## src/rtl/apb_uart_pkg.sv

```systemverilog
// Shared definitions for the APB UART control/status register block:
// register indices, transfer FSM states and address-to-index decoding.
package apb_uart_pkg;

    localparam int IDX_CTRL     = 0;
    localparam int IDX_INT_EN   = 1;
    localparam int IDX_INT_STAT = 2;
    localparam int IDX_VERSION  = 3;
    localparam int IDX_GP0      = 4;

    typedef enum logic [1:0] {
        ST_IDLE   = 2'd0,
        ST_WAIT   = 2'd1,
        ST_ACCESS = 2'd2
    } apb_state_e;

    // Byte address to word index; byte_lsb is log2 of the bus width in bytes.
    function automatic logic [31:0] addr_to_idx(input logic [31:0] addr,
                                                input int unsigned byte_lsb);
        return addr >> byte_lsb;
    endfunction

endpackage

```

## src/rtl/apb_uart_irq.sv

```systemverilog
// Interrupt status (sticky set, write-one-to-clear) and the registered,
// enable-masked uart_int output.
import apb_uart_pkg::*;

module apb_uart_irq #(
    parameter int NUM_IRQ = 4,
    parameter int DATA_W  = 32
) (
    input  logic               pclk,
    input  logic               preset,
    input  logic [NUM_IRQ-1:0] irq_src,
    input  logic [NUM_IRQ-1:0] int_en,
    input  logic               w1c_en,
    input  logic [NUM_IRQ-1:0] w1c_mask,
    output logic [DATA_W-1:0]  int_stat,
    output logic               uart_int
);

    logic [NUM_IRQ-1:0] stat_reg;
    logic [NUM_IRQ-1:0] stat_next;
    logic [NUM_IRQ-1:0] clr_mask;
    logic               uart_int_reg;

    // A set arriving in the same cycle as a clear of that bit wins.
    assign clr_mask  = w1c_en ? w1c_mask : '0;
    assign stat_next = (stat_reg & ~clr_mask) | irq_src;

    always_ff @(posedge pclk or posedge preset) begin
        if (preset) begin
            stat_reg     <= '0;
            uart_int_reg <= 1'b0;
        end else begin
            stat_reg     <= stat_next;
            uart_int_reg <= |(stat_reg & int_en);
        end
    end

    assign int_stat = DATA_W'(stat_reg);
    assign uart_int = uart_int_reg;

endmodule

```

## src/rtl/apb_uart_csr.sv

```systemverilog
// APB3 completer for the UART control/status registers with wait states and
// PSLVERR. Define APB_PSTRB_EN to add the APB4 pstrb byte-strobe port.
import apb_uart_pkg::*;

module apb_uart_csr #(
    parameter int          ADDR_W      = 12,
    parameter int          DATA_W      = 32,
    parameter int          NUM_IRQ     = 4,
    parameter int          NUM_GP      = 4,
    parameter int          WAIT_STATES = 0,
    parameter logic [31:0] VERSION     = 32'h0001_0200
) (
    input  logic                     pclk,
    input  logic                     preset,
    input  logic [ADDR_W-1:0]        paddr,
    input  logic                     psel,
    input  logic                     penable,
    input  logic                     pwrite,
`ifdef APB_PSTRB_EN
    input  logic [DATA_W/8-1:0]      pstrb,
`endif
    input  logic [DATA_W-1:0]        pwdata,
    output logic [DATA_W-1:0]        prdata,
    output logic                     pready,
    output logic                     pslverr,
    input  logic [NUM_IRQ-1:0]       irq_src,
    output logic [DATA_W-1:0]        ctrl_o,
    output logic [NUM_GP*DATA_W-1:0] gp_o,
    output logic                     uart_int
);

    localparam int          NUM_BYTES  = DATA_W / 8;
    localparam int          BYTE_LSB   = $clog2(NUM_BYTES);
    localparam logic [31:0] ALIGN_MASK = 32'(NUM_BYTES - 1);
    localparam logic [31:0] NUM_REGS   = 32'(IDX_GP0 + NUM_GP);
    localparam logic [DATA_W-1:0] VERSION_W = VERSION[DATA_W-1:0];

    apb_state_e state_reg, state_next;
    logic [3:0]           cnt_reg, cnt_next;
    logic [31:0]          addr_reg;
    logic                 write_reg;
    logic [DATA_W-1:0]    wdata_reg;
    logic [NUM_BYTES-1:0] strb_reg;
    logic [NUM_BYTES-1:0] strb_in;

    logic [DATA_W-1:0]    ctrl_reg;
    logic [NUM_IRQ-1:0]   int_en_reg;
    logic [DATA_W-1:0]    gp_reg [NUM_GP];
    logic [DATA_W-1:0]    int_stat;
    logic [DATA_W-1:0]    wmask;
    logic [DATA_W-1:0]    rd_word;
    logic [31:0]          idx;
    logic                 access_err;
    logic                 in_access;
    logic                 commit;
    logic                 setup;

`ifdef APB_PSTRB_EN
    assign strb_in = pstrb;
`else
    assign strb_in = '1;
`endif

    assign setup = (state_reg == ST_IDLE) && psel && !penable;

    always_comb begin
        state_next = state_reg;
        cnt_next   = cnt_reg;
        case (state_reg)
            ST_IDLE: begin
                if (setup) begin
                    if (WAIT_STATES == 0) begin
                        state_next = ST_ACCESS;
                    end else begin
                        state_next = ST_WAIT;
                        cnt_next   = 4'(WAIT_STATES);
                    end
                end
            end
            ST_WAIT: begin
                // Master withdrawing psel abandons the transfer without a commit.
                if (!psel) begin
                    state_next = ST_IDLE;
                    cnt_next   = '0;
                end else if (cnt_reg <= 4'd1) begin
                    state_next = ST_ACCESS;
                end else begin
                    cnt_next = cnt_reg - 4'd1;
                end
            end
            ST_ACCESS: state_next = ST_IDLE;
            default:   state_next = ST_IDLE;
        endcase
    end

    always_ff @(posedge pclk or posedge preset) begin
        if (preset) begin
            state_reg <= ST_IDLE;
            cnt_reg   <= '0;
            addr_reg  <= '0;
            write_reg <= 1'b0;
            wdata_reg <= '0;
            strb_reg  <= '0;
        end else begin
            state_reg <= state_next;
            cnt_reg   <= cnt_next;
            if (setup) begin
                addr_reg  <= 32'(paddr);
                write_reg <= pwrite;
                wdata_reg <= pwdata;
                strb_reg  <= strb_in;
            end
        end
    end

    assign idx        = addr_to_idx(addr_reg, BYTE_LSB);
    assign access_err = (|(addr_reg & ALIGN_MASK)) || (idx >= NUM_REGS) ||
                        (write_reg && (idx == IDX_VERSION));
    assign in_access  = (state_reg == ST_ACCESS);
    assign commit     = in_access && write_reg && !access_err;

    genvar gi;
    generate
        for (gi = 0; gi < NUM_BYTES; gi++) begin : g_wmask
            assign wmask[gi*8 +: 8] = {8{strb_reg[gi]}};
        end
    endgenerate

    always_ff @(posedge pclk or posedge preset) begin
        if (preset) begin
            ctrl_reg   <= '0;
            int_en_reg <= '0;
        end else if (commit) begin
            if (idx == IDX_CTRL)
                ctrl_reg <= (ctrl_reg & ~wmask) | (wdata_reg & wmask);
            if (idx == IDX_INT_EN)
                int_en_reg <= (int_en_reg & ~wmask[NUM_IRQ-1:0]) |
                              (wdata_reg[NUM_IRQ-1:0] & wmask[NUM_IRQ-1:0]);
        end
    end

    generate
        for (gi = 0; gi < NUM_GP; gi++) begin : g_gp
            always_ff @(posedge pclk or posedge preset) begin
                if (preset)
                    gp_reg[gi] <= '0;
                else if (commit && (idx == 32'(IDX_GP0 + gi)))
                    gp_reg[gi] <= (gp_reg[gi] & ~wmask) | (wdata_reg & wmask);
            end
            assign gp_o[gi*DATA_W +: DATA_W] = gp_reg[gi];
        end
    endgenerate

    apb_uart_irq #(
        .NUM_IRQ (NUM_IRQ),
        .DATA_W  (DATA_W)
    ) u_irq (
        .pclk     (pclk),
        .preset   (preset),
        .irq_src  (irq_src),
        .int_en   (int_en_reg),
        .w1c_en   (commit && (idx == IDX_INT_STAT)),
        .w1c_mask (wdata_reg[NUM_IRQ-1:0] & wmask[NUM_IRQ-1:0]),
        .int_stat (int_stat),
        .uart_int (uart_int)
    );

    always_comb begin
        rd_word = '0;
        if (idx == IDX_CTRL)     rd_word = ctrl_reg;
        if (idx == IDX_INT_EN)   rd_word = DATA_W'(int_en_reg);
        if (idx == IDX_INT_STAT) rd_word = int_stat;
        if (idx == IDX_VERSION)  rd_word = VERSION_W;
        for (int k = 0; k < NUM_GP; k++) begin
            if (idx == 32'(IDX_GP0 + k)) rd_word = gp_reg[k];
        end
    end

    assign prdata  = (in_access && !write_reg && !access_err) ? rd_word : '0;
    assign pready  = in_access;
    assign pslverr = in_access && access_err;
    assign ctrl_o  = ctrl_reg;

endmodule
```

## config.mk

```make
export PLATFORM = ihp-sg13g2
export DESIGN_NAME = apb_uart_csr
export DESIGN_NICKNAME = d
export VERILOG_FILES = /design/src/rtl/apb_uart_pkg.sv /design/src/rtl/apb_uart_irq.sv /design/src/rtl/apb_uart_csr.sv
export SDC_FILE = /design/constraint.sdc
export NUM_CORES = 1
export LEC_CHECK = 0
export BUFFER_PORTS_ARGS = -buffer_cell sg13g2_buf_4
export CORE_MARGIN = 17
export CORE_UTILIZATION = 30
export DETAILED_ROUTE_END_ITERATION = 12
export GPL_TIMING_DRIVEN = 0
export PLACE_DENSITY_LB_ADDON = 0.08
export SYNTH_ARGS = -nofsm -noshare
export SYNTH_HDL_FRONTEND = slang
export SYNTH_SLANG_ARGS = --single-unit
```

## constraint.sdc

```tcl
create_clock -name pclk -period 7.1 [get_ports pclk]
set_clock_uncertainty 0.05 [all_clocks]
set_input_delay 1.42 -clock pclk [delete_from_list [all_inputs] [get_ports pclk]]
set_output_delay 1.42 -clock pclk [all_outputs]
set_load 0.02 [all_outputs]
```

==> results of run 1 <==
## cells by family after synthesis
logic type,share of synthesized area
simple gates,0.0542
flops,0.585
buf+inv,0.0564
compound gates,0.0391
mux,0.266
## final cells by class
type                            count  share of cell area
Timing Repair Buffer              325               0.176
Inverter                           11             0.00253
Clock buffer                       33              0.0587
Sequential cell                   216               0.448
Buffer                             83              0.0407
Multi-Input combinational cell    410               0.275
## critical path: cells and delay by family, from the launching register on
kind	cells	cell delay, ns
multiplexers	1	0.18
flip-flops	1	0.17
AO/OA/AOI/OAI	1	0.07
AND/OR/NAND/NOR	1	0.19
buffers and inverters	7	1.41
## power by group
group          internal (mW)  switching (mW)  total (mW)
logic                  0.114           0.134       0.248
clock network          0.621           0.361       0.984
registers               1.70          0.0116        1.71
total                   2.43           0.506        2.94
## Yosys cell counts (3+ instances only)
| cell | number |
|---|---|
| a21o_1 | 8 |
| a21oi_1 | 13 |
| a22oi_1 | 34 |
| and2_1 | 6 |
| and3_1 | 4 |
| and4_1 | 6 |
| buf_1 | 52 |
| buf_16 | 3 |
| buf_2 | 14 |
| buf_8 | 13 |
| dfrbpq_1 | 216 |
| inv_1 | 11 |
| mux2_1 | 221 |
| mux4_1 | 21 |
| nand2_1 | 14 |
| nand2b_1 | 9 |
| nand3_1 | 10 |
| nand3b_1 | 5 |
| nor2_1 | 26 |
| nor2b_1 | 4 |
| o21ai_1 | 10 |
| or2_1 | 3 |
## cell usage in the layout (no fill, tap or decap), drive strengths merged
cell type and instances:
a221oi 2, a22oi 34, nand3 10, nor2b 4
buf 441, and3 4, mux4 21, mux2 221
or4 4, and2 6, nand3b 5, a21o 8
nand2 14, nor3 4, o21ai 10, inv 11
a21oi 13, dfrbpq 216, and4 6, nor2 27
nand4 2, nor4 3, or2 3, nand2b 9
## through the flow
step                instance area, µm²  setup WS [ns]  hold WS (ns)  std cells
floorplan                        18100           1.76         0.235        720
global placement                 21700        -0.0741         0.255        967
detailed placement               22300           3.47         0.257       1045
CTS                              23600           3.12         0.266       1078
global route                     23600           2.96         0.287       1078
finish                           23600           3.29         0.266       1078
## metal layers
layer / global-route usage / share of wire
Metal2: 0.204 / 0.52
Metal4: 0 / 0.014
Metal3: 0.147 / 0.47
Metal5: 0 / 0
## worst max path at each step
stage,from,endpoint,slack (ns)
2_1_floorplan,preset,addr_reg[0],1.76
3_3_place_gp,preset,wdata_reg[3],-0.07
3_5_place_dp,addr_reg[3],prdata[15],3.47
4_1_cts,addr_reg[3],prdata[15],3.12
5_1_grt,addr_reg[3],prdata[15],2.96
6_report,addr_reg[3],prdata[19],3.29
==> impl_metrics.ini, run 1 <==
[finish]
multi_input_area_um2 = 6500
area_growth_pct = 30.6
largest_reg_flops = 128
nets = 1132
drive_gt1_frac = 0.295
seq_area_um2 = 10600
utilization = 0.398
num_antenna_cells = 0
nFillCells = 3527

[cts]
cts_resized = 0
clk_pin_slew_ns = 0.03
htreeDepth = 2
cts_buffer_depth = 3
cts_setup_buffers = 0
cts_buffers = 32
cts_root_buf = buf_8
cts_tree = built
cts_hold_buf = 0
insertion_delay_ns = 0.31
cts.sinks = 216

[logic_synthesis]
yosysWarnings = 1
syn_area_um2 = 18100
ys_ff_latch = 216
synth_ff_type = dfrbpq_1
yosysTopAreaCell = dfrbpq_1
synth_top_area_share = 0.585
seq_area_frac_synth = 0.585
synthTopCellsByArea = dfrbpq_1 (58%), mux2_1 (22%), mux4_1 (4.4%)
synth_cell_type_count = 32
syn_nets = 773
syn_inst = 720
avgSynthCellArea_um2 = 25.1

[timing]
relSlewSlack = 0.760
worst_pin_slew_ns = 0.601
hold_viol_final = 0
slew_viol_final = 0
period_share = 0.536
finalCriticalPeriod_ns = 3.81
drv_fanout = 0
grt_setup_unrepaired = false
setup_viol = 0
tns_ns = 0
fmax_mhz = 263

[detailed_routing]
route.layer.metal2.wl_um = 27000
dr_total_vias = 6781
metal3WireLength_um = 24600
drc = 0
wl_metal4_um = 717
via_per_inst = 6.29
final_antenna_net_count = 0
wl_um = 52300
wire_per_inst_um = 48.5
firstDrtPassIters = 4
drtIter0Drc = 239

[worst_setup_path]
critPathSlowestCell = buf_1
worstSetupPathType = reg2out
critPathRequiredTime_ns = 5.63
arrival_ns = 2.34
cp_common_cell = buf_1
path_max_fanout = 8
r2r_cells = 9
critical_path.cell_chain = buf_4, buf_1, buf_2, buf_1, buf_1, buf_1, mux4_1, a22oi_1, nor2_1, buf_4
startpoint_type = flop
r2r_slack_ns = 5.10
slowest_delay_ns = 0.33
reg2reg_from = addr_reg[3]
worstSetupEndpointType = output pin
reg2reg_to = gp_o[93]

[floorplanning]
initial_utilization = 0.305
io_pins = 248
die_h_um = 280
die_area_um2 = 78200
core_um2 = 59300
fp.dieW_um = 280
tap_cells = 0
rows = 64

[grt]
grt_start_max_net_pins = 9
grt_pass1_vias = 7695
grt_overflow_total = 0
grt_usage = 0.0863
antenna_found_initial = 0
grt_pass1_wl_um = 72100

[outcome]
status = completed

[power_and_ir_drop]
fin_total_pwr_mw = 2.94
cellLeakagePower_nw = 2430
ir_drop_uv = 1480
p_per_area_nw_per_um2 = 124

[flow_run]
maxCapViolCount = 0

[placement]
hpwl_um = 41300
gp_congestion = 0.533
io_buffers = 247

[min_path]
hold_end = strb_reg[0]
whs_path_depth = 1
hold_path_startpoint = strb_reg[0]
hold_path_class = reg2reg
No activity file was read; power rests on OpenSTA's default activity.
==> run 2: changes to the inputs <==
--- a/config.mk
+++ b/config.mk
@@ -5,6 +5,7 @@
 export SDC_FILE = /design/constraint.sdc
 export NUM_CORES = 1
 export LEC_CHECK = 0
+export ABC_AREA = 1
 export BUFFER_PORTS_ARGS = -buffer_cell sg13g2_buf_4
 export CORE_MARGIN = 17
 export CORE_UTILIZATION = 30
==> constraint.sdc (replaced) <==
create_clock -name pclk -period 3.7 [get_ports pclk]
set_clock_uncertainty 0.05 [all_clocks]
set_input_delay 0.74 -clock pclk [delete_from_list [all_inputs] [get_ports pclk]]
set_output_delay 0.74 -clock pclk [all_outputs]
set_load 0.02 [all_outputs]
==> impl_metrics.ini, run 2 <==
[logic_synthesis]
syn_nets = 1318
synth_most_common_cell = nand2_1
yosysTopAreaCell = dfrbpq_1
synth_ff_type = dfrbpq_1
yosysWarnings = 1
syn_inst = 1265
yosys-top-cells-count = nand2_1 (426), nand3_1 (246), dfrbpq_1 (216)
seq_area_frac_synth = 0.540
ys_ff_latch = 216
syn_area_um2 = 19600
avgSynthCellArea_um2 = 15.5
synth_cell_type_count = 23
synth_top_area_share = 0.540
synthTopCellsByArea = dfrbpq_1 (54%), nand2_1 (16%), nand3_1 (11%)

[timing]
drv_fanout = 0
hold_viol_final = 0
finalCriticalPeriod_ns = 3.35
period_share = 0.906
slew_viol_final = 0
worst_pin_slew_ns = 0.603
fmax_mhz = 298
setup_viol = 0
setup_ws_ns = 0.348
relSlewSlack = 0.759
grt_setup_unrepaired = false

[placement]
dp_slack_ns = 0.648
gp_congestion = 0.522
hpwl_um = 54700
io_buffers = 247

[worst_setup_path]
r2r_slack_ns = 1.45
worstSetupPathType = reg2out
critPathRequiredTime_ns = 2.91
reg2reg_to = gp_o[106]
startpoint_type = flop
arrival_ns = 2.56
worstSetupEndpointType = output pin
path_max_fanout = 8
r2r_cells = 14
reg2reg_from = addr_reg[6]

[cts]
cts.sinks = 216
cts_root_buf = buf_8
cts_resized = 0
cts_buffer_depth = 3
insertion_delay_ns = 0.31
cts_setup_buffers = 0
cts_tree = built
clk_pin_slew_ns = 0.03
cts_hold_buf = 0
htreeDepth = 2
cts_buffers = 32

[power_and_ir_drop]
p_per_area_nw_per_um2 = 217
ir_drop_uv = 7730
cellLeakagePower_nw = 2600

[grt]
grt_pass1_wl_um = 96200
grt_pass1_vias = 10500
antenna_found_initial = 0
grt_usage = 0.107
grt_start_max_net_pins = 9
grt_overflow_total = 0

[finish]
nets = 1711
num_antenna_cells = 0
drive_gt1_frac = 0.219
seq_area_um2 = 10600
utilization = 0.393
area_growth_pct = 29.6
largest_reg_flops = 128
multi_input_area_um2 = 7860
final_common_cell = nand2_1
final_cell_mix = nand2_1 (426), buf_4 (261), nand3_1 (246), dfrbpq_1 (216), buf_1 (169)
nFillCells = 4144

[flow_run]
maxCapViolCount = 0

[min_path]
whs_path_depth = 2
hold_end = gp_o[60]
hold_path_startpoint = gp_o[60]
hold_path_class = reg2reg

[detailed_routing]
final_antenna_net_count = 0
firstDrtPassIters = 5
drtIter0Drc = 450
drc = 0
wl_um = 69600
wire_per_inst_um = 42.0
via_per_inst = 6.01
dr_total_vias = 9960

[floorplanning]
tap_cells = 0
fp.dieW_um = 289
initial_utilization = 0.303
rows = 67
die_h_um = 289
die_area_um2 = 83800
core_um2 = 64600
io_pins = 248

[outcome]
status = completed
run 2: metrics by stage:
| step | power [mW] | setup TNS (ns) | hold WS [ns] | cells | instance area, µm² |
|---|---|---|---|---|---|
| after detailed placement | 3.62 | 0 | 0.241 | 1624 | 24000 |
| after floorplan | 3.48 | 0 | 0.226 | 1265 | 19600 |
| after global placement | 3.62 | -43.79 | 0.240 | 1512 | 23200 |
| after CTS | 5.52 | 0 | 0.250 | 1657 | 25400 |
| after global routing | 5.63 | 0 | 0.268 | 1657 | 25400 |
| final | 5.52 | 0 | 0.247 | 1657 | 25400 |
run 2: worst max-delay path by stage:
stage | slack [ns] | to | depth (start not counted) | startpoint
after global routing | 0.13 | prdata[9] | 12 | addr_reg[10]
after floorplan | 0.85 | addr_reg[0] | 1 | preset
after detailed placement | 0.65 | prdata[9] | 12 | addr_reg[10]
after CTS | 0.29 | prdata[9] | 12 | addr_reg[10]
after global placement | -0.34 | u_irq.stat_reg[0] | 2 | preset
final | 0.35 | prdata[9] | 12 | addr_reg[10]
run 2: worst max-delay path, stage by stage, from the launching register on:
cell	delay (ns)
dfrbpq_1	0.19
nor2_2	0.09
inv_2	0.07
nor3_1	0.11
buf_2	0.13
buf_1	0.19
inv_1	0.11
nor2_2	0.28
buf_2	0.23
buf_1	0.36
a21oi_1	0.19
a21oi_1	0.16
buf_4	0.16
run 2: power breakdown:
group          internal, mW  total, mW  switching, mW
Sequential             3.25       3.26         0.0161
Clock                  1.19       1.92          0.728
Combinational         0.114      0.327          0.214
run 2: layout make-up:
cell class | instances | share of cell area
multi-input combinational | 917 | 0.310
timing repair buffer | 359 | 0.173
buffer | 115 | 0.0412
clock buffer | 33 | 0.0547
sequential | 216 | 0.417
inverter | 17 | 0.00379
run 2: kinds of logic (layout without fill, tap and decap cells):
kind of cell | after synthesis | after routing | synth area share
muxes | 38 | 38 | 0.0352
and+or+nand+nor | 863 | 863 | 0.359
AOI/OAI and AO/OA | 16 | 16 | 0.00741
buffers and inverters | 132 | 524 | 0.0582
DFF | 216 | 216 | 0.540
run 2: metal layers:
metal	up-vias	routed length, µm	global-route usage
Metal1	5048	-	-
Metal2	4727	34300	0.245
Metal3	183	33600	0.187
Metal4	2	1690	0.00271
Metal5	-	12	0
==> run 3: changes to the inputs <==
--- a/config.mk
+++ b/config.mk
@@ -12,6 +12,7 @@
 export DETAILED_ROUTE_END_ITERATION = 12
 export GPL_TIMING_DRIVEN = 0
 export PLACE_DENSITY_LB_ADDON = 0.08
+export RECOVER_POWER = 100
 export SYNTH_ARGS = -nofsm -noshare
 export SYNTH_HDL_FRONTEND = slang
 export SYNTH_SLANG_ARGS = --single-unit
==> impl_metrics.ini, run 3 (same netlist as run 2, synthesis figures left out) <==
[outcome]
status = completed

[detailed_routing]
metal3WireLength_um = 33700
via_per_inst = 6.02
drtIter0Drc = 446
drc = 0
wl_metal4_um = 1560
route.layer.metal2.wl_um = 34600
firstDrtPassIters = 5
wire_per_inst_um = 42.1
final_antenna_net_count = 0
dr_total_vias = 9971
wl_um = 69800

[timing]
setup_ws_ns = 0.305
worst_pin_slew_ns = 0.683
finalCriticalPeriod_ns = 3.40
drv_fanout = 0
period_share = 0.918
tns_ns = 0
slew_viol_final = 0
setup_viol = 0
relSlewSlack = 0.728
fmax_mhz = 295
hold_viol_final = 0
hold_ws_ns = 0.243
grt_setup_unrepaired = false

[placement]
gp_congestion = 0.522
dp_slack_ns = 0.648
placed_cells = 1624
io_buffers = 247
hpwl_um = 54700
placed_area_um2 = 24000

[worst_setup_path]
reg2reg_to = gp_o[118]
path_max_fanout = 8
arrival_ns = 2.61
startpoint_type = flop
worstSetupEndpointType = output pin
r2r_cells = 12
worstSetupPathType = reg2out
r2r_slack_ns = 0.88
critPathRequiredTime_ns = 2.91
reg2reg_from = addr_reg[10]

[cts]
cts_tree = built
cts_setup_buffers = 0
cts_hold_buf = 0
cts.sinks = 216
cts_buffer_depth = 3
clk_pin_slew_ns = 0.03
cts_root_buf = buf_8
insertion_delay_ns = 0.31
htreeDepth = 2
cts_resized = 0
cts_buffers = 32

[min_path]
hold_path_class = reg2reg
hold_path_startpoint = gp_o[60]
whs_path_depth = 2
hold_end = gp_o[60]

[floorplanning]
io_pins = 248
core_um2 = 64600
fp.dieW_um = 289
die_h_um = 289
tap_cells = 0
initial_utilization = 0.303
die_area_um2 = 83800
rows = 67

[power_and_ir_drop]
ir_drop_uv = 3720
fin_total_pwr_mw = 5.51
cellLeakagePower_nw = 2630
p_per_area_nw_per_um2 = 231

[grt]
grt_use_metal2 = 0.245
antenna_found_initial = 0
use_metal4 = 0.00271
top_usage_layer = Metal2
grt_start_max_net_pins = 9
grt_overflow_total = 0
grt_util_metal3 = 0.187
grt_pass1_wl_um = 96200
grt_usage = 0.107
grt_pass1_vias = 10500

[finish]
num_antenna_cells = 0
fin_area_um2 = 23900
utilization = 0.370
final_common_cell = nand2_1
largest_reg_flops = 128
nets = 1711
instances_no_fill = 1657
drive_gt1_frac = 0.0851
area_growth_pct = 22.0
final_cell_mix = nand2_1 (431), buf_1 (377), nand3_1 (246), dfrbpq_1 (216), nor2b_1 (84)

[flow_run]
maxCapViolCount = 0
## run 3: changes by cell type in the layout (fill, tap and decap cells not counted), moves of 2 or more
cell,previous run,this run
buf_2,42,25
nand2_2,11,6
nand2_1,426,431
dlygate4sd2_1,0,3
buf_4,261,68
buf_8,7,5
nor2_2,6,3
buf_1,169,377
nor2_1,68,71
## run 3: critical path, cell delays in order (launching register included)
cell and delay, ns:
dfrbpq_1 0.18, nor2_1 0.12, inv_2 0.08, nor3_2 0.28, nand2_1 0.50, buf_1 0.30
buf_1 0.35, nor2b_1 0.12, nor2_1 0.05, nor2b_1 0.07, nor2_1 0.09, buf_1 0.15
## run 3: where the power goes
group | switching (mW) | internal (mW)
clock network | 0.730 | 1.19
logic | 0.212 | 0.112
registers | 0.0157 | 3.25
total | 0.958 | 4.55
## run 3: worst max-delay path by stage
stage                       startpoint  slack (ns)           endpoint
after CTS                 addr_reg[10]        0.29          prdata[9]
after global routing      addr_reg[10]         0.1          prdata[9]
after floorplan                 preset        0.85        addr_reg[0]
after global placement          preset       -0.34  u_irq.stat_reg[0]
after detailed placement  addr_reg[10]        0.65          prdata[9]
final                     addr_reg[10]        0.30         prdata[17]
## run 3: layout make-up
type | count | area (µm²)
sequential | 216 | 10600
multi-input combinational | 917 | 7830
timing repair buffer | 359 | 3050
buffer | 115 | 962
inverter | 17 | 94.3
clock buffer | 33 | 1390
fill | 4272 | 40700
## run 3: metal layers
metal	share of wire	up-vias
Metal1	-	5035
Metal2	0.50	4763
Metal3	0.48	173
Metal4	0.022	0
Metal5	0	-
